The PDK used here is IHP SG13G2 with a modified .lib file: the timing, capacitance and power values were changed, while the .lef, .gds and wire RC files are unchanged. All results below are for the modified .lib, and differ from what the original PDK gives.

## src/rtl/acc_alu.sv

```systemverilog
// acc_alu: accumulator ALU with single-cycle ops and optional iterative multiply (ACC_ALU_MUL_EN)
module acc_alu #(
  parameter int WIDTH = 16
) (
  input  logic             CLK,
  input  logic             Reset,
  input  logic [WIDTH-1:0] In,
  input  logic [2:0]       OP,
  input  logic             Start,
  output logic             Ready,
  output logic [WIDTH-1:0] Acc,
  output logic             Zero,
  output logic             Carry,
  output logic             Done
);
  logic [WIDTH-1:0] acc_q, acc_d;
  logic             carry_q, carry_d;
  logic             done_q, done_d;
  logic [WIDTH:0]   add_w, sub_w;
  assign add_w = {1'b0, acc_q} + {1'b0, In};
  assign sub_w = {1'b0, acc_q} - {1'b0, In};
`ifdef ACC_ALU_MUL_EN
  localparam int CW = $clog2(WIDTH);
  typedef enum logic {IDLE, MUL} state_t;
  state_t             state_q, state_d;
  logic [WIDTH-1:0]   mplier_q, mplier_d;
  logic [2*WIDTH-1:0] mcand_q, mcand_d, prod_q, prod_d, psum;
  logic [CW-1:0]      cnt_q, cnt_d;
  assign Ready = state_q == IDLE;
`else
  assign Ready = 1'b1;
`endif
  assign Acc   = acc_q;
  assign Zero  = acc_q == '0;
  assign Carry = carry_q;
  assign Done  = done_q;
  // next state: single-cycle ops on acceptance, one shift-add step per busy cycle
  always_comb begin
    acc_d   = acc_q;
    carry_d = carry_q;
    done_d  = 1'b0;
`ifdef ACC_ALU_MUL_EN
    state_d  = state_q;
    mplier_d = mplier_q;
    mcand_d  = mcand_q;
    prod_d   = prod_q;
    cnt_d    = cnt_q;
    psum     = prod_q + (mplier_q[0] ? mcand_q : '0);
`endif
    if (Start && Ready) begin
      done_d = 1'b1;
      case (OP)
        3'b000: begin acc_d = acc_q & In; carry_d = 1'b0; end
        3'b001: begin acc_d = acc_q | In; carry_d = 1'b0; end
        3'b010: begin acc_d = add_w[WIDTH-1:0]; carry_d = add_w[WIDTH]; end
        3'b011: begin acc_d = sub_w[WIDTH-1:0]; carry_d = sub_w[WIDTH]; end
        3'b100: begin acc_d = {{(WIDTH-1){1'b0}}, sub_w[WIDTH]}; carry_d = 1'b0; end
        3'b101: begin acc_d = In; carry_d = 1'b0; end
`ifdef ACC_ALU_MUL_EN
        3'b110: begin
          done_d   = 1'b0;
          state_d  = MUL;
          mplier_d = acc_q;
          mcand_d  = {{WIDTH{1'b0}}, In};
          prod_d   = '0;
          cnt_d    = '0;
        end
`endif
        default: ;
      endcase
    end
`ifdef ACC_ALU_MUL_EN
    if (state_q == MUL) begin
      prod_d   = psum;
      mplier_d = mplier_q >> 1;
      mcand_d  = mcand_q << 1;
      cnt_d    = cnt_q + CW'(1);
      if (cnt_q == CW'(WIDTH - 1)) begin
        acc_d   = psum[WIDTH-1:0];
        carry_d = |psum[2*WIDTH-1:WIDTH];
        done_d  = 1'b1;
        state_d = IDLE;
      end
    end
`endif
  end
  // state registers; reset aborts any in-flight multiply
  always_ff @(posedge CLK) begin
    if (Reset) begin
      acc_q   <= '0;
      carry_q <= 1'b0;
      done_q  <= 1'b0;
`ifdef ACC_ALU_MUL_EN
      state_q <= IDLE;
`endif
    end else begin
      acc_q   <= acc_d;
      carry_q <= carry_d;
      done_q  <= done_d;
`ifdef ACC_ALU_MUL_EN
      state_q  <= state_d;
      mplier_q <= mplier_d;
      mcand_q  <= mcand_d;
      prod_q   <= prod_d;
      cnt_q    <= cnt_d;
`endif
    end
  end
endmodule

```

## config.mk

```make
export PLATFORM = ihp-sg13g2
export DESIGN_NAME = acc_alu
export DESIGN_NICKNAME = d
export VERILOG_FILES = /design/src/rtl/acc_alu.sv
export SDC_FILE = /design/constraint.sdc
export NUM_CORES = 1
export LEC_CHECK = 0
export BUFFER_PORTS_ARGS = -buffer_cell sg13g2_buf_2
export CORE_ASPECT_RATIO = 1.2
export CORE_UTILIZATION = 50
export DETAILED_ROUTE_END_ITERATION = 12
export LIB_FILES = /design/modified/sg13g2_stdcell_typ_1p20V_25C.lib
export PLACE_DENSITY = 0.69
export SYNTH_ARGS = -nofsm -noshare
export SYNTH_HDL_FRONTEND = slang
export SYNTH_SLANG_ARGS = --single-unit
```

## constraint.sdc

```tcl
create_clock -name CLK -period 2.6 [get_ports CLK]
set_input_delay 0.26 -clock CLK [delete_from_list [all_inputs] [get_ports CLK]]
set_output_delay 0.26 -clock CLK [all_outputs]
set_load 0.02 [all_outputs]
```

## ihp-sg13g2_excerpts/config.mk

```make
# Excerpt of ihp-sg13g2/config.mk
# A value set with ?= is a default, which the design's own settings replace.
export DONT_USE_CELLS += \
sg13g2_lgcp_1 \
sg13g2_sighold \
sg13g2_slgcp_1 \
sg13g2_dfrbp_2
export MIN_ROUTING_LAYER    ?= Metal2
export MAX_ROUTING_LAYER    ?= Metal5
```

## ihp-sg13g2_excerpts/tech.lef

```lef
# Excerpt of ihp-sg13g2/lef/sg13g2_tech.lef
LAYER Metal1
  TYPE ROUTING ;
  DIRECTION HORIZONTAL ;
  PITCH 0.42 ;
  WIDTH 0.16 ;
END Metal1
LAYER Metal2
  TYPE ROUTING ;
  DIRECTION VERTICAL ;
  PITCH 0.48 ;
  WIDTH 0.20 ;
END Metal2
LAYER Metal3
  TYPE ROUTING ;
  DIRECTION HORIZONTAL ;
  PITCH 0.42 ;
  WIDTH 0.20 ;
END Metal3
LAYER Metal4
  TYPE ROUTING ;
  DIRECTION VERTICAL ;
  PITCH 0.48 ;
  WIDTH 0.20 ;
END Metal4
LAYER Metal5
  TYPE ROUTING ;
  DIRECTION HORIZONTAL ;
  PITCH 0.42 ;
  WIDTH 0.20 ;
END Metal5
# Excerpt of ihp-sg13g2/lef/sg13g2_stdcell.lef
SITE CoreSite
  CLASS CORE ;
  SIZE 0.48 BY 3.78 ;
END CoreSite
```

## ihp-sg13g2_excerpts/setRC.tcl

```tcl
# Excerpt of ihp-sg13g2/setRC.tcl
# kohm/um and pF/um, for estimates until the routed wires are extracted.
set_layer_rc -layer Metal2 -resistance 2.53519E-03 -capacitance 1.69121E-04
set_layer_rc -layer Metal3 -resistance 1.54329E-03 -capacitance 1.82832E-04
set_layer_rc -layer Metal4 -resistance 6.31424E-04 -capacitance 1.66454E-04
set_layer_rc -layer Metal5 -resistance 6.84051E-04 -capacitance 8.57431E-05
set_wire_rc -signal -resistance 2.07259E-03 -capacitance 1.73072E-04
set_wire_rc -clock -resistance 2.48603E-03 -capacitance 1.44812E-04
```

## ihp-sg13g2_excerpts/modified/cells.lib

```liberty
/* modified .lib (not the original values) */
/* Excerpt of the modified library that the flow read. It holds, for a selection of cell families,
   the type with the most total area after synthesis of the first run. It also covers part of the
   worst setup path after layout of the first run. Delay tables are given for some arcs of that
   path, cut to the rows and columns near its slews and loads. Where several tables fit an arc's
   edges, the slowest sets its delay; tables that set no delay on this path are left out. The other
   tables are samples, cut to their first index points. Everything else is left out. */
/* /design/modified/sg13g2_stdcell_typ_1p20V_25C.lib (modified) */
library (sg13g2_stdcell_typ_1p20V_25C) {
  delay_model : table_lookup;
  capacitive_load_unit (1,pf);
  leakage_power_unit : "1pW";
  time_unit : "1ns";
  voltage_unit : "1V";
  input_threshold_pct_fall : 50;
  input_threshold_pct_rise : 50;
  nom_voltage : 1.2;
  output_threshold_pct_fall : 50;
  output_threshold_pct_rise : 50;
  slew_lower_threshold_pct_fall : 20;
  slew_lower_threshold_pct_rise : 20;
  slew_upper_threshold_pct_fall : 80;
  slew_upper_threshold_pct_rise : 80;
  power_lut_template (POWER_7x7ds1) {
    variable_1 : input_transition_time;
    variable_2 : total_output_net_capacitance;
  }
  lu_table_template (TIMING_DELAY_7x7ds1) {
    variable_1 : input_net_transition;
    variable_2 : total_output_net_capacitance;
  }
  power_lut_template (passive_POWER_7x1ds1) {
    variable_1 : input_transition_time;
  }
  cell (sg13g2_a21oi_1) {
    area : 9.072;
    cell_leakage_power : 168.281;
    pin (Y) {
      direction : "output";
      function : "!((A1*A2)+B1)";
      internal_power () {
        related_pin : "B1";
        rise_power (POWER_7x7ds1) {
          index_1 ("0.0186, 0.0966, 0.174");
          index_2 ("0.001, 0.0234");
          values ( \
            "0.00163154, 0.00195706", \
            "0.00158829, 0.00177601", \
            "0.00170033, 0.00172032" \
          );
        }
      }
    }
    pin (A1) {
      direction : "input";
      capacitance : 0.00235086;
    }
    pin (A2) {
      direction : "input";
      capacitance : 0.0023786;
    }
    pin (B1) {
      direction : "input";
      capacitance : 0.00224507;
    }
  }
  cell (sg13g2_a221oi_1) {
    area : 14.5152;
    pin (Y) {
      direction : "output";
      function : "!((A1*A2)+(B1*B2)+C1)";
      timing () {
        related_pin : "B2";
        timing_sense : negative_unate;
        timing_type : combinational;
        when : "(A1 * !A2 * B1 * !C1)";
        cell_rise (TIMING_DELAY_7x7ds1) {
          index_1 ("0.0186, 0.0966, 0.174");
          index_2 ("0.001, 0.0234, 0.039");
          values ( \
            "0.0869422, 0.248589, 0.359764", \
            "0.110376, 0.273448, 0.384893", \
            "0.127566, 0.295116, 0.406696" \
          );
        }
      }
    }
    pin (A1) {
      direction : "input";
      capacitance : 0.00231391;
    }
    pin (A2) {
      direction : "input";
      capacitance : 0.00234193;
    }
    pin (B1) {
      direction : "input";
      capacitance : 0.00228113;
    }
    pin (B2) {
      direction : "input";
      capacitance : 0.00235606;
    }
    pin (C1) {
      direction : "input";
      capacitance : 0.0022276;
    }
  }
  cell (sg13g2_and2_1) {
    area : 9.072;
    cell_leakage_power : 188.526;
    pin (X) {
      direction : "output";
      function : "(A*B)";
      timing () {
        related_pin : "A";
        timing_sense : positive_unate;
        timing_type : combinational;
        cell_rise (TIMING_DELAY_7x7ds1) {
          index_1 ("0.0186, 0.0966, 0.174");
          index_2 ("0.001, 0.0234, 0.039");
          values ( \
            "0.0636456, 0.129679, 0.171634", \
            "0.0945477, 0.161515, 0.203397", \
            "0.114827, 0.182587, 0.224686" \
          );
        }
      }
    }
    pin (A) {
      direction : "input";
      capacitance : 0.00213575;
    }
    pin (B) {
      direction : "input";
      capacitance : 0.00213034;
    }
  }
  cell (sg13g2_buf_1) {
    area : 7.2576;
    cell_leakage_power : 233.872;
    pin (X) {
      direction : "output";
      function : "A";
    }
    pin (A) {
      direction : "input";
      capacitance : 0.00199178;
    }
  }
  cell (sg13g2_buf_2) {
    area : 9.072;
    pin (X) {
      direction : "output";
      function : "A";
      timing () {
        related_pin : "A";
        timing_sense : positive_unate;
        timing_type : combinational;
        cell_fall (TIMING_DELAY_7x7ds1) {
          index_1 ("0.0186, 0.0966, 0.174");
          index_2 ("0.001, 0.0468");
          values ( \
            "0.0360181, 0.0723151", \
            "0.0574239, 0.0944879", \
            "0.0714974, 0.109685" \
          );
        }
      }
    }
    pin (A) {
      direction : "input";
      capacitance : 0.00230495;
    }
  }
  cell (sg13g2_dfrbpq_1) {
    area : 48.9888;
    cell_leakage_power : 857.667;
    pin (Q) {
      direction : "output";
      function : "IQ";
      timing () {
        related_pin : "CLK";
        timing_sense : non_unate;
        timing_type : rising_edge;
        cell_rise (TIMING_DELAY_7x7ds1) {
          index_1 ("0.0186, 0.0966, 0.174");
          index_2 ("0.001, 0.0234");
          values ( \
            "0.0937872, 0.132934", \
            "0.11633, 0.155821", \
            "0.131731, 0.17115" \
          );
        }
      }
    }
    pin (CLK) {
      direction : "input";
      capacitance : 0.00199417;
      internal_power () {
        rise_power (passive_POWER_7x1ds1) {
          index_1 ("0.0186, 0.0966");
          values ( \
            "0.00718042, 0.00692933" \
          );
        }
      }
    }
    pin (D) {
      direction : "input";
      capacitance : 0.00102213;
    }
    pin (RESET_B) {
      direction : "input";
      capacitance : 0.0036624;
    }
    ff (IQ,IQN) {
      clear : "RESET_B'";
      clocked_on : "CLK";
      next_state : "D";
    }
  }
  cell (sg13g2_inv_1) {
    area : 5.4432;
    cell_leakage_power : 121.596;
    pin (Y) {
      direction : "output";
      function : "!(A)";
      timing () {
        related_pin : "A";
        timing_sense : negative_unate;
        timing_type : combinational;
        cell_rise (TIMING_DELAY_7x7ds1) {
          index_1 ("0.0186, 0.0966, 0.174");
          index_2 ("0.001, 0.0234, 0.039");
          values ( \
            "0.0187139, 0.0772562, 0.116605", \
            "0.0362484, 0.115915, 0.156831", \
            "0.045008, 0.146537, 0.192226" \
          );
        }
      }
    }
    pin (A) {
      direction : "input";
      capacitance : 0.00215059;
    }
  }
  cell (sg13g2_mux2_1) {
    area : 18.144;
    cell_leakage_power : 263.583;
    pin (X) {
      direction : "output";
      function : "(!S*A0)+(S*A1)";
      timing () {
        related_pin : "A0";
        timing_sense : positive_unate;
        timing_type : combinational;
        cell_rise (TIMING_DELAY_7x7ds1) {
          index_1 ("0.0186, 0.0966");
          index_2 ("0.001, 0.0234, 0.039");
          values ( \
            "0.0505456, 0.0957274, 0.124127", \
            "0.0732667, 0.118661, 0.147123" \
          );
        }
      }
    }
    pin (A0) {
      direction : "input";
      capacitance : 0.00191858;
    }
    pin (A1) {
      direction : "input";
      capacitance : 0.00199038;
    }
    pin (S) {
      direction : "input";
      capacitance : 0.00348471;
    }
  }
  cell (sg13g2_nand2_1) {
    area : 7.2576;
    cell_leakage_power : 107.244;
    pin (Y) {
      direction : "output";
      function : "!(A*B)";
    }
    pin (A) {
      direction : "input";
      capacitance : 0.00279935;
    }
    pin (B) {
      direction : "input";
      capacitance : 0.00288878;
    }
  }
  cell (sg13g2_nand3_1) {
    area : 9.072;
    pin (Y) {
      direction : "output";
      function : "!(A*B*C)";
      timing () {
        related_pin : "C";
        timing_sense : negative_unate;
        timing_type : combinational;
        cell_fall (TIMING_DELAY_7x7ds1) {
          index_1 ("0.0186, 0.0966");
          index_2 ("0.001, 0.0234");
          values ( \
            "0.0600087, 0.202139", \
            "0.0870375, 0.234951" \
          );
        }
      }
    }
    pin (A) {
      direction : "input";
      capacitance : 0.00279338;
    }
    pin (B) {
      direction : "input";
      capacitance : 0.00291921;
    }
    pin (C) {
      direction : "input";
      capacitance : 0.00288979;
    }
  }
  cell (sg13g2_nand3b_1) {
    area : 12.7008;
    pin (Y) {
      direction : "output";
      function : "!(!A_N*B*C)";
      timing () {
        related_pin : "B";
        timing_sense : negative_unate;
        timing_type : combinational;
        cell_fall (TIMING_DELAY_7x7ds1) {
          index_1 ("0.0186, 0.0966, 0.174");
          index_2 ("0.001, 0.0234, 0.039");
          values ( \
            "0.0590431, 0.202041, 0.300032", \
            "0.0850793, 0.237236, 0.335713", \
            "0.102917, 0.269892, 0.370185" \
          );
        }
      }
    }
    pin (A_N) {
      direction : "input";
      capacitance : 0.00215588;
    }
    pin (B) {
      direction : "input";
      capacitance : 0.0028839;
    }
    pin (C) {
      direction : "input";
      capacitance : 0.00290014;
    }
  }
  cell (sg13g2_nor2_1) {
    area : 7.2576;
    cell_leakage_power : 109.459;
    pin (Y) {
      direction : "output";
      function : "!(A+B)";
      timing () {
        related_pin : "B";
        timing_sense : negative_unate;
        timing_type : combinational;
        cell_fall (TIMING_DELAY_7x7ds1) {
          index_1 ("0.0186, 0.0966, 0.174");
          index_2 ("0.001, 0.0234");
          values ( \
            "0.0186479, 0.0626795", \
            "0.036717, 0.101814", \
            "0.0463621, 0.131033" \
          );
        }
      }
    }
    pin (A) {
      direction : "input";
      capacitance : 0.00237173;
    }
    pin (B) {
      direction : "input";
      capacitance : 0.00227687;
    }
  }
  cell (sg13g2_nor2b_1) {
    area : 9.072;
    pin (Y) {
      direction : "output";
      function : "!(A+!B_N)";
      timing () {
        related_pin : "B_N";
        timing_sense : positive_unate;
        timing_type : combinational;
        cell_fall (TIMING_DELAY_7x7ds1) {
          index_1 ("0.0186, 0.0966, 0.174");
          index_2 ("0.001, 0.0234");
          values ( \
            "0.0500894, 0.0959812", \
            "0.0784752, 0.125371", \
            "0.0960959, 0.143825" \
          );
        }
      }
    }
    pin (A) {
      direction : "input";
      capacitance : 0.00228031;
    }
    pin (B_N) {
      direction : "input";
      capacitance : 0.00176743;
    }
  }
  cell (sg13g2_o21ai_1) {
    area : 9.072;
    cell_leakage_power : 134.238;
    pin (Y) {
      direction : "output";
      function : "!((A1+A2)*B1)";
      timing () {
        related_pin : "A2";
        timing_sense : negative_unate;
        timing_type : combinational;
        cell_fall (TIMING_DELAY_7x7ds1) {
          index_1 ("0.174, 0.3294");
          index_2 ("0.001, 0.0234");
          values ( \
            "0.0489263, 0.128474", \
            "0.0586962, 0.158736" \
          );
        }
      }
      internal_power () {
        related_pin : "B1";
        rise_power (POWER_7x7ds1) {
          index_1 ("0.0186, 0.0966");
          index_2 ("0.001, 0.0234");
          values ( \
            "0.00105295, 0.00137225", \
            "0.00095759, 0.0012255" \
          );
        }
      }
    }
    pin (A1) {
      direction : "input";
      capacitance : 0.00232637;
    }
    pin (A2) {
      direction : "input";
      capacitance : 0.00230501;
    }
    pin (B1) {
      direction : "input";
      capacitance : 0.00221464;
    }
  }
  cell (sg13g2_or3_1) {
    area : 12.7008;
    cell_leakage_power : 268.231;
    pin (X) {
      direction : "output";
      function : "(A+B+C)";
      timing () {
        related_pin : "A";
        timing_sense : positive_unate;
        timing_type : combinational;
        cell_rise (TIMING_DELAY_7x7ds1) {
          index_1 ("0.0186, 0.0966, 0.174");
          index_2 ("0.001, 0.0234, 0.039");
          values ( \
            "0.0413161, 0.0846061, 0.11258", \
            "0.0674829, 0.111025, 0.138974", \
            "0.085273, 0.129514, 0.157439" \
          );
        }
      }
    }
    pin (A) {
      direction : "input";
      capacitance : 0.00217915;
    }
    pin (B) {
      direction : "input";
      capacitance : 0.00212321;
    }
    pin (C) {
      direction : "input";
      capacitance : 0.00201859;
    }
  }
  cell (sg13g2_tiehi) {
    area : 7.2576;
    cell_leakage_power : 103.938;
    pin (L_HI) {
      direction : "output";
      function : "1";
    }
  }
  cell (sg13g2_xnor2_1) {
    area : 14.5152;
    cell_leakage_power : 432.383;
    pin (Y) {
      direction : "output";
      function : "!(A^B)";
      timing () {
        related_pin : "A";
        timing_sense : non_unate;
        timing_type : combinational;
        cell_rise (TIMING_DELAY_7x7ds1) {
          index_1 ("0.0186, 0.0966");
          index_2 ("0.001, 0.0234");
          values ( \
            "0.041885, 0.14354", \
            "0.0630921, 0.168309" \
          );
        }
      }
    }
    pin (A) {
      direction : "input";
      capacitance : 0.00455365;
    }
    pin (B) {
      direction : "input";
      capacitance : 0.00412153;
    }
  }
}
```

Results with the modified .lib:
**After elaboration in Yosys (flattened, before gate mapping)**

Index checks and enable logic that the tools add are counted.

- Register bits: 18
- Input bits: 22
- Output and inout bits: 20
- Word-level logic and storage cells: 22

- $add $sub $neg: 2
- Equal/unequal tests: 5
- Muxes and demuxes: 3
- Bitwise operators: 2
- Reduce and logical (&&, ||, !) cells: 7

Operators with widths:

| kind | count |
|---|---|
| one-hot mux 16 bit (6 select lines) | 1 |
| adder 16 x 16 -> 17 bit | 1 |
| subtractor 16 x 16 -> 17 bit | 1 |
| bitwise AND 16 bit | 1 |
| zero test 16 bit | 1 |
| bitwise OR 16 bit | 1 |
| equality test 3 x 2 -> 1 bit, second input constant | 2 |
| equality test 3 bit, second input constant | 2 |
| nonzero test 6 bit | 1 |
| AND reduction 2 bit | 2 |
| OR reduction 4 bit | 1 |
| equality test 3 x 1 -> 1 bit, second input constant | 1 |
| zero test 3 bit | 1 |
| one-hot mux 1 bit (3 select lines) | 1 |
| nonzero test 3 bit | 1 |
| 2-to-1 mux 1 bit | 1 |

**Depth between registers and ports, before layout**

Gate-level depths: netlist of the first run.

- Depth after elaboration: 4
- Gate-level depth with buffers: 14
- Gate-level depth less buffers: 11

**Worst setup path before layout of the first run**

No wires, ideal clock.

- Kind: in2reg
- Start point: input port In[4]
- End point: register acc_q[13], in the netlist Acc[13]
- Setup time: 0.079 ns
- Arrival: 1.309 ns
- Data required time: 2.521 ns
- Setup slack: 1.212 ns
- Stages on the path: 14
- Path buffers: 3
- Cells stage by stage: buf_4 > buf_8 > xor2_1 > nor4_1 > o21ai_1 > a221oi_1 > nand3b_1 > nand3_1 > buf_4 > a221oi_1 > nand3b_1 > o21ai_1 > nor2_1 > a221oi_1

- Cells in the longest elaborated chain, start to end: 2
- Elaborated cells on any way between the ends: 3
- Those cells by class: 2 x add/sub; 1 x mux

RTL lines:

| element | line | source |
|---|---|---|
| from (decl) | 7 | `input logic [WIDTH-1:0] In,` |
| subtractor 16 x 16 -> 17 bit / adder 16 x 16 -> 17 bit (equally long branches) | 21, 20 |  |
| one-hot mux 16 bit (6 select lines) * | 52 | `case (OP)` |
| to (signal assigned) | 90 | `acc_q <= '0;` |
| to (signal assigned) | 97 | `acc_q <= acc_d;` |
| to (decl) | 16 | `logic [WIDTH-1:0] acc_q, acc_d;` |

Every way passes the cells marked *; elsewhere a longest branch is shown, timed or not.
A chain may end at the register's enable or synchronous reset.

**Worst setup path after layout of the first run**

- Start point: input port In[1]
- End point: register acc_q[13], in the netlist Acc[13]

Same word-level chain as after synthesis.

**The excerpt's cells in the synthesized netlist of the first run**

Cells by type:

| cell | count | area of all instances (sq um) |
|---|---|---|
| dfrbpq_1 | 18 | 881.8 |
| o21ai_1 | 62 | 562.5 |
| a21oi_1 | 51 | 462.7 |
| nor2_1 | 61 | 442.7 |
| nand2_1 | 50 | 362.9 |
| buf_1 | 42 | 304.8 |
| a221oi_1 | 18 | 261.3 |
| nand3_1 | 21 | 190.5 |
| xnor2_1 | 12 | 174.2 |
| inv_1 | 31 | 168.7 |
| nor2b_1 | 12 | 108.9 |
| or3_1 | 6 | 76.2 |
| and2_1 | 8 | 72.6 |
| nand3b_1 | 5 | 63.5 |
| mux2_1 | 3 | 54.4 |
| buf_2 | 5 | 45.4 |
| tiehi | 1 | 7.3 |
| other types (15) | 104 | 1,178.7 |
| total | 510 | 5,419.0 |

**Cell delays on the worst setup path of the routed design of the first run**

Loads are pin plus wire capacitance. Wire resistance can move a delay away from a plain table lookup.

- Kind: in2reg
- Arrival at the input port: 0.2600 ns

Arcs:

| cell | arc | transitions | input wire delay (ns) | input transition (ns) | load capacitance (pF) | arc delay (ns) |
|---|---|---|---|---|---|---|
| buf_2 | A->X | fall->fall | 0.0000 | 0.0001 | 0.0066 | 0.0353 |
| buf_1 | A->X | fall->fall | 0.0001 | 0.0134 | 0.0307 | 0.0718 |
| nor2b_1 | B_N->Y | fall->fall | 0.0002 | 0.0594 | 0.0059 | 0.0751 |
| a221oi_1 | C1->Y | fall->rise | 0.0000 | 0.0279 | 0.0160 | 0.1427 |
| o21ai_1 | A2->Y | rise->fall | 0.0003 | 0.2079 | 0.0120 | 0.0921 |
| a221oi_1 | B1->Y | fall->rise | 0.0001 | 0.0647 | 0.0144 | 0.1880 |
| nand3b_1 | A_N->Y | rise->rise | 0.0002 | 0.1932 | 0.0069 | 0.1372 |
| nand3_1 | C->Y | rise->fall | 0.0001 | 0.0534 | 0.0202 | 0.1959 |
| a221oi_1 | B1->Y | fall->rise | 0.0002 | 0.1974 | 0.0081 | 0.1733 |
| nand3b_1 | B->Y | rise->fall | 0.0001 | 0.1343 | 0.0032 | 0.1092 |
| o21ai_1 | B1->Y | fall->rise | 0.0000 | 0.0686 | 0.0047 | 0.0367 |
| nor2_1 | B->Y | rise->fall | 0.0000 | 0.0558 | 0.0040 | 0.0345 |
| a221oi_1 | B2->Y | fall->rise | 0.0000 | 0.0252 | 0.0021 | 0.0972 |

- Arrival: 1.6504 ns
- Data required time: 2.6287 ns
- Setup slack: 0.9782 ns

Results with the modified .lib:
==> results of run 1 <==
metrics by stage:
step	total power, mW	setup WS [ns]	hold slack [ns]
floorplan	0.498	1.21	0.239
detailed placement	0.587	0.905	0.243
finish	0.747	0.978	0.250
global route	0.801	0.802	0.245
CTS	0.742	1.01	0.245
global placement	0.579	0.983	0.245
state kept, by name, indices dropped and copies added, names as in the netlist:
register,count
Acc,16
Carry,1
Done,1
where the power goes:
part	total [mW]	internal (mW)	switching [mW]
clock network	0.154	0.0758	0.0774
logic	0.317	0.116	0.200
registers	0.276	0.260	0.0164
final timing paths:
path / to / slack (ns) / from
hold / removal: Acc[13] / 0.25 / Reset
setup / recovery: Acc[13] / 0.98 / In[1]
setup reg to reg: Acc[13] / 1.03 / Acc[2]
hold reg to reg: Acc[7] / 0.25 / Acc[7]
final cells by class:
class	instances	area, µm²
tie	19	138
fill	663	4500
inverter	31	169
clock buffer	5	72.6
timing repair buffer	84	682
clock inverter	2	10.9
sequential	18	882
multi-input combinational	409	3910
logic make-up after synthesis:
kind of cell | Yosys count | share of synthesized area, %
other cells | 1 | 0.134
mux | 3 | 1.00
simple gates | 226 | 36.0
xor+xnor | 18 | 4.82
buf+inv | 82 | 11.4
flops | 18 | 16.3
compound gates | 162 | 30.4
routing by layer:
layer / wire (µm) / vias up
Metal5: 4 / -
Metal2: 7000 / 1744
Metal1: - / 1885
Metal4: 1050 / 4
Metal3: 5630 / 209
worst max-delay path, delay by kind of cell:
family | cells | cell delay, ns
compound gates | 6 | 0.73
simple gates | 5 | 0.56
buf+inv | 2 | 0.11
cells in the final DEF (no fill, tap or decap), types with 2 or more instances in the layout:
master,n
a21o_1,14
a21oi_1,51
a221oi_1,18
a22oi_1,17
and2_1,8
and3_1,2
buf_1,44
buf_2,40
buf_4,5
dfrbpq_1,18
inv_1,33
mux2_1,3
nand2_1,50
nand2b_1,10
nand3_1,21
nand3b_1,5
nand4_1,8
nor2_1,61
nor2b_1,12
nor3_1,24
nor4_1,8
o21ai_1,62
or2_1,8
or3_1,6
tiehi,19
xnor2_1,12
xor2_1,6
==> results.sh, run 1 <==
export IMPL_status="finished clean"
export IMPL_ys_flop_type="dfrbpq_1"
export IMPL_dp_hpwl_mm=10.9
export IMPL_cp_max_fo=8
export IMPL_maxCapViolCount=0
export IMPL_p_leak_nw=508
export IMPL_num_antenna_cells=0
export IMPL_ir_worst_vdd_mv=2.53
export IMPL_syn_to_final_growth_pct=8.27
export IMPL_endpoint_kind="flip-flop"
export IMPL_first_pass_iters=5
export IMPL_metal4_usage_pct=0.374
export IMPL_synth_most_common_cell="o21ai_1"
export IMPL_finalWirelength_mm=13.7
export IMPL_drive_gt1_share_pct=8.10
export IMPL_path_clk_slew_ns=0.03
export IMPL_clock_fmax_mhz=617
export IMPL_clockBufferDepth=2
export IMPL_cp_arrival_ns=1.65
export IMPL_crit_type="in -> reg"
export IMPL_grt_pass1_wl_mm=22.0
export IMPL_slew_headroom_pct=87.7
export IMPL_nets=590
export IMPL_clock_latency_ns=0.11
export IMPL_yosys_top_cells_count="o21ai_1 (62), nor2_1 (61), a21oi_1 (51)"
export IMPL_fp_dieArea_um2=19400
export IMPL_ys_seq_area_share_pct=16.3
export IMPL_slew_viol_final=0
export IMPL_placed_cell_area_um2=5780
export IMPL_root_buffer="buf_4"
export IMPL_use_metal2_pct=27.0
export IMPL_taps=0
export IMPL_fanout_violations=0
export IMPL_h_tree_depth=2
export IMPL_period_needed_ns=1.62
export IMPL_synthTopCellsByArea="dfrbpq_1 (16%), o21ai_1 (10%), a21oi_1 (8.5%), nor2_1 (8.2%), nand2_1 (6.7%)"
export IMPL_place_congestion=0.466
export IMPL_finalNonFillerCells=568
export IMPL_antenna_found_initial=0
export IMPL_yosys_warnings=1
export IMPL_critPathLaunchType="input pin"
export IMPL_yosysTopAreaCellShare_pct=16.3
export IMPL_finish_utilization_pct=56.6
export IMPL_synth_cell_types=32
export IMPL_synth_cells=510
export IMPL_hold_depth=2
export IMPL_grt_pass1_vias=3521
export IMPL_crit_top_cell="a221oi_1"
export IMPL_crit_required_ns=2.63
export IMPL_cts_resized_gates=0
export IMPL_design_area_um2=5870
export IMPL_hp_class="in -> reg"
export IMPL_antenna_left=0
export IMPL_synth_seq_cells=18
export IMPL_initial_core_util_pct=52.3
export IMPL_synth_area_um2=5420
export IMPL_powerDensity_nw_per_um2=127
export IMPL_hold_viol=0
export IMPL_grt_max_degree=9
export IMPL_io_pins=42
export IMPL_routed_via_count=3842
export IMPL_tritoncts="done"
export IMPL_die_h_um=149
export IMPL_drc_errors=0
export IMPL_cts_sink_count=18
export IMPL_fin_skew_ns=0.00217
export IMPL_slowest_delay_ns=0.20
export IMPL_postCtsSetupBuffers=0
export IMPL_portBuffers=40
export IMPL_core_area_um2=10400
export IMPL_grt_usage_pct=9.73
export IMPL_post_drt_wl_per_cell_um=24.1
export IMPL_syn_area_per_cell_um2=10.6
export IMPL_finalSetupViolations=0
export IMPL_path_cells="buf_2, buf_1, nor2b_1, a221oi_1, o21ai_1, a221oi_1, nand3b_1, nand3_1, a221oi_1, nand3b_1, o21ai_1, nor2_1, a221oi_1"
export IMPL_grt_metal3_usage_pct=13.6
export IMPL_rows=29
export IMPL_fin_crit_sh_pct=62.4
export IMPL_cts_buffers=5
export IMPL_yosysTopAreaCell="dfrbpq_1"
export IMPL_setup_tns_ns=0
export IMPL_dp_cells=561
export IMPL_grt_busiest_layer="Metal2"
export IMPL_grt_ovfl_total=0
export IMPL_ff2ff_path_depth=11
export IMPL_cts_hold_buffers=0
export IMPL_avgViaCountPerCell=6.76
export IMPL_worst_pin_slew_ns=0.309
export IMPL_rsz0062_at_grt="false"
export IMPL_die_w_um=130
export IMPL_cp_slowest_cell="nand3_1"
export IMPL_drtIter0Drc=402
No activity file was read; power rests on OpenSTA's default activity.
==> inputs of run 2 (changes only) <==
Clock period 2.6 ns to 1.55 ns, I/O delays scaled along.
Results with the modified .lib:
==> run 2 against run 1 <==
Clock power rose by 60%. Routed wire length rose by 3.0%. Flip-flop and latch count did not move. Sequential power rose by 67%. Clock skew barely moved. Total power rose by 68%. Critical path type is now reg -> reg. Via count rose by 0.75%. Core utilization rose by 0.77 points. Final area rose by 1.4%. Non-clock buffer count rose by 6. Register-to-register slack got worse by 0.89 ns. First-iteration DRC count fell by 8.7%.
==> results.sh, run 2 (synthesized netlist as in run 1, its figures left out) <==
export IMPL_status="finished clean"
export IMPL_cp_slowest_cell="nor4_1"
export IMPL_endpoint_kind="flip-flop"
export IMPL_rrSetupSlack_ns=0.14
export IMPL_avgViaCountPerCell=6.74
export IMPL_largest_reg_flops=16
export IMPL_nets=596
export IMPL_r2r_start="Acc[4]"
export IMPL_clockBufferDepth=2
export IMPL_slew_headroom_pct=89.1
export IMPL_seq_area_um2=882
export IMPL_powerDensity_nw_per_um2=211
export IMPL_finalSetupViolations=0
export IMPL_first_pass_iters=5
export IMPL_drtIter0Drc=367
export IMPL_cp_arrival_ns=1.43
export IMPL_tritoncts="done"
export IMPL_whs_ns=0.167
export IMPL_path_buf_inv=0
export IMPL_crit_type="reg -> reg"
export IMPL_setup_tns_ns=0
export IMPL_antenna_left=0
export IMPL_critPathLaunchType="flip-flop"
export IMPL_clock_latency_ns=0.11
export IMPL_drive_gt1_share_pct=9.23
export IMPL_rows=29
export IMPL_grt_ovfl_total=0
export IMPL_final_common_cell="o21ai_1"
export IMPL_finalNonFillerCells=574
export IMPL_worst_pin_slew_ns=0.274
export IMPL_hp_class="in -> reg"
export IMPL_die_w_um=130
export IMPL_grt_usage_pct=10.2
export IMPL_layout_common_cells="o21ai_1 (62), nor2_1 (61), a21oi_1 (51), nand2_1 (50), buf_1 (46)"
export IMPL_cp_max_fo=7
export IMPL_hold_viol=0
export IMPL_critical_path_top_delay_family="simple AND/OR/NAND/NOR gates"
export IMPL_grt_pass1_wl_mm=23.0
export IMPL_post_drt_wl_per_cell_um=24.6
export IMPL_grt_max_degree=9
export IMPL_worstReg2RegEnd="Acc[13]"
export IMPL_fillers=667
export IMPL_drc_errors=0
export IMPL_ir_worst_vdd_mv=2.55
export IMPL_place_congestion=0.477
export IMPL_p_leak_nw=502
export IMPL_fanout_violations=0
export IMPL_cts_buffers=5
export IMPL_dp_slack_ns=0.0634
export IMPL_antenna_found_initial=0
export IMPL_finalWirelength_mm=14.1
export IMPL_period_needed_ns=1.41
export IMPL_die_h_um=149
export IMPL_rsz0062_at_grt="false"
export IMPL_io_pins=42
export IMPL_endpoint="Acc[13]"
export IMPL_clock_fmax_mhz=711
export IMPL_fin_skew_ns=0.00221
export IMPL_slowest_delay_ns=0.19
export IMPL_h_tree_depth=2
export IMPL_path_clk_slew_ns=0.02
export IMPL_maxCapViolCount=0
export IMPL_grt_pass1_vias=3585
export IMPL_cp_depth=11
export IMPL_root_buffer="buf_4"
export IMPL_core_area_um2=10400
export IMPL_path_cells="xor2_1, nor4_1, o21ai_1, a221oi_1, nand3b_1, nand3_1, a221oi_1, nand3b_1, o21ai_1, nor2_1, a221oi_1"
export IMPL_cp_startpoint="Acc[4]"
export IMPL_ff2ff_path_depth=11
export IMPL_initial_core_util_pct=52.3
export IMPL_routed_via_count=3871
export IMPL_num_antenna_cells=0
export IMPL_taps=0
export IMPL_syn_to_final_growth_pct=9.74
export IMPL_dp_cells=563
export IMPL_dp_hpwl_mm=11.1
export IMPL_fin_crit_sh_pct=90.8
export IMPL_cts_sink_count=18
export IMPL_fin_ws_ns=0.143
export IMPL_fp_dieArea_um2=19400
export IMPL_crit_top_cell="a221oi_1"
export IMPL_crit_required_ns=1.57
export IMPL_slew_viol_final=0
export IMPL_portBuffers=40
export IMPL_multi_input_area_um2=3940
==> run 2: worst reg2reg max path, stage by stage (launching register included) <==
cell      delay [ns]
dfrbpq_1        0.14
xor2_1          0.09
nor4_1          0.19
o21ai_1         0.08
a221oi_1        0.17
nand3b_1        0.13
nand3_1         0.12
a221oi_1        0.14
nand3b_1        0.10
o21ai_1         0.04
nor2_1          0.03
a221oi_1        0.10
==> run 2: worst min-delay path by stage <==
| stage | slack [ns] | cells past startpoint | end | start |
|---|---|---|---|---|
| CTS | 0.16 | 2 | Acc[11] | Reset |
| floorplan | 0.24 | 2 | Acc[2] | Acc[2] |
| finish | 0.17 | 2 | Acc[11] | Reset |
| detailed placement | 0.21 | 2 | Acc[8] | Acc[8] |
| global route | 0.17 | 2 | Acc[11] | Reset |
| global placement | 0.20 | 2 | Acc[8] | Acc[8] |
==> run 2: final cells by class <==
class                   instances  area share [%]
repair buffers                 90            12.3
inverters                      31            2.84
clock buffers                   5            1.22
multi-input cells             409            66.3
tie cells                      19            2.32
flip-flops and latches         18            14.8
clock inverters                 2           0.183
==> run 2: what timing repair did <==
action,CTS,global route
setup buffers,0,4
gates resized for setup,0,3
setup endpoints to repair,0,4
hold buffers,0,0
==> run 2: report_power, final <==
part / total (mW) / switching (mW) / internal, mW
Sequential: 0.462 / 0.0259 / 0.436
Clock: 0.246 / 0.118 / 0.127
Combinational: 0.547 / 0.344 / 0.203
Total: 1.25 / 0.488 / 0.766
==> run 2: layer usage <==
metal   vias to the layer above  routed length [µm]  global-route usage (%)
Metal1                     1905                   -                       -
Metal2                     1753                7190                    28.6
Metal5                        -                  36                  0.0365
Metal4                        9                1170                   0.649
Metal3                      204                5710                    13.9
==> run 2: stage by stage <==
step / utilization, % / area, µm² / total power, mW
after detailed placement: 56.0 / 5800 / 0.989
after global routing: 57.4 / 5950 / 1.36
after global placement: 56.0 / 5800 / 0.977
after floorplan: - / 5550 / 0.836
final: 57.4 / 5950 / 1.25
after CTS: 56.8 / 5880 / 1.24
==> inputs of run 3 (changes only) <==
Settings changed: MAX_ROUTING_LAYER from default to Metal4.
Results with the modified .lib:
==> run 3 against run 2 <==
Worst hold slack about the same. Critical endpoint unchanged. Sequential power about the same. Count of clock-buffer cells in the layout did not move. Non-clock buffer count unchanged. Largest cell class unchanged.
==> results.sh, run 3 (synthesized netlist as in run 1, its figures left out) <==
export IMPL_crit_required_ns=1.57
export IMPL_rsz0062_at_grt="false"
export IMPL_endpoint_kind="flip-flop"
export IMPL_grt_ovfl_total=0
export IMPL_p_leak_nw=502
export IMPL_final_common_cell="o21ai_1"
export IMPL_slew_headroom_pct=88.6
export IMPL_ir_worst_vdd_mv=2.56
export IMPL_grt_usage_pct=14.3
export IMPL_grt_pass1_vias=3615
export IMPL_drc_errors=0
export IMPL_avgViaCountPerCell=6.64
export IMPL_hp_class="in -> reg"
export IMPL_critPathLaunchType="flip-flop"
export IMPL_first_pass_iters=5
export IMPL_largest_reg_flops=16
export IMPL_top_layer="Metal4"
export IMPL_status="finished clean"
export IMPL_maxCapViolCount=0
export IMPL_internal_power_uw=766
export IMPL_wl_metal4_mm=1.15
export IMPL_clkPwrFrac_pct=19.7
export IMPL_drtIter0Drc=430
export IMPL_wl_metal3_mm=5.75
export IMPL_finalWirelength_mm=14.1
export IMPL_cts_sink_count=18
export IMPL_worst_pin_slew_ns=0.285
export IMPL_slew_viol_final=0
export IMPL_fp_dieArea_um2=19400
export IMPL_core_area_um2=10400
export IMPL_root_buffer="buf_4"
export IMPL_endpoint="Acc[13]"
export IMPL_ff2ff_path_depth=11
export IMPL_hold_viol=0
export IMPL_h_tree_depth=2
export IMPL_portBuffers=40
export IMPL_cp_startpoint="Acc[4]"
export IMPL_routed_via_count=3812
export IMPL_drive_gt1_share_pct=9.23
export IMPL_grt_max_degree=9
export IMPL_taps=0
export IMPL_r2r_start="Acc[4]"
export IMPL_io_pins=42
export IMPL_antenna_found_initial=0
export IMPL_fanout_violations=0
export IMPL_powerDensity_nw_per_um2=212
export IMPL_cp_arrival_ns=1.43
export IMPL_post_drt_wl_per_cell_um=24.6
export IMPL_clock_fmax_mhz=709
export IMPL_seqPwrFrac_pct=36.7
export IMPL_grt_pass1_wl_mm=23.0
export IMPL_clockBufferDepth=2
export IMPL_fin_crit_sh_pct=91.0
export IMPL_finalSetupViolations=0
export IMPL_p_sw_share_pct=39.1
export IMPL_initial_core_util_pct=52.3
export IMPL_fin_skew_ns=0.00142
export IMPL_period_needed_ns=1.41
export IMPL_design_area_um2=5950
export IMPL_cp_max_fo=7
export IMPL_layout_common_cells="o21ai_1 (62), nor2_1 (61), a21oi_1 (51), nand2_1 (50), buf_1 (46)"
export IMPL_setup_tns_ns=0
export IMPL_cts_buffers=5
export IMPL_crit_type="reg -> reg"
export IMPL_die_w_um=130
export IMPL_syn_to_final_growth_pct=9.74
export IMPL_tritoncts="done"
export IMPL_worstReg2RegEnd="Acc[13]"
export IMPL_antenna_left=0
export IMPL_routedLengthmetal2_mm=7.23
export IMPL_clock_latency_ns=0.10
export IMPL_place_congestion=0.586
export IMPL_cts_hold_buffers=0
export IMPL_dp_hpwl_mm=11.1
export IMPL_rows=29
export IMPL_placed_cell_area_um2=5800
export IMPL_die_h_um=149
export IMPL_rrSetupSlack_ns=0.14
export IMPL_path_clk_slew_ns=0.03
export IMPL_power_switching_uw=492
export IMPL_nets=596
export IMPL_num_antenna_cells=0
export IMPL_comb_power_share_pct=43.6
==> run 3: cell counts in the layout (fill, tap and decap cells not counted) <==
No cell type changed its count.
==> run 3: worst min path at each step <==
stage                start       to  slack, ns  cells after the start
floorplan           Acc[2]   Acc[2]       0.24                      2
CTS                  Reset  Acc[11]       0.16                      2
global route         Reset  Acc[11]       0.17                      2
global placement    Acc[8]   Acc[8]       0.20                      2
finish               Reset  Acc[11]       0.17                      2
detailed placement  Acc[8]   Acc[8]       0.21                      2
==> run 3: area by class of cell <==
class                           instances  area (µm²)
Timing Repair Buffer                   90         733
Tie cell                               19         138
Clock inverter                          2        10.9
Fill cell                             667        4420
Clock buffer                            5        72.6
Sequential cell                        18         882
Inverter                               31         169
Multi-Input combinational cell        409        3940
==> run 3: critical path, cell delays in order (launching register included) <==
cell and delay, ns:
dfrbpq_1 0.14, xor2_1 0.08, nor4_1 0.19, o21ai_1 0.08
a221oi_1 0.17, nand3b_1 0.13, nand3_1 0.13, a221oi_1 0.15
nand3b_1 0.10, o21ai_1 0.04, nor2_1 0.03, a221oi_1 0.10
==> run 3: routing by layer <==
metal	global-route usage (%)	vias up
Metal1	-	1898
Metal2	28.6	1732
Metal3	13.9	182
Metal4	0.649	0
Metal5	-	-
==> run 3: power by group through the flow <==
stage / Clock [mW] / Combinational (mW) / Sequential, mW
after floorplan: 0 / 0.367 / 0.469
after global routing: 0.277 / 0.616 / 0.466
after global placement: 0 / 0.513 / 0.464
after detailed placement: 0 / 0.524 / 0.465
after CTS: 0.253 / 0.528 / 0.462
final: 0.248 / 0.548 / 0.462
==> run 3: metrics by stage <==
step	worst slack [ns]	instances	utilization (%)	hold slack, ns	power (mW)
3_5_place_dp	0.0634	563	56.0	0.207	0.989
2_1_floorplan	0.267	528	-	0.239	0.836
6_report	0.140	574	57.4	0.167	1.26
3_3_place_gp	0.100	563	56.0	0.204	0.977
4_1_cts	0.102	570	56.8	0.165	1.24
5_1_grt	0.00228	574	57.4	0.172	1.36
==> run 3: timing repair <==
item,CTS,global route
endpoints found under the setup margin,0,4
setup buffers,0,4
resized for setup,0,3
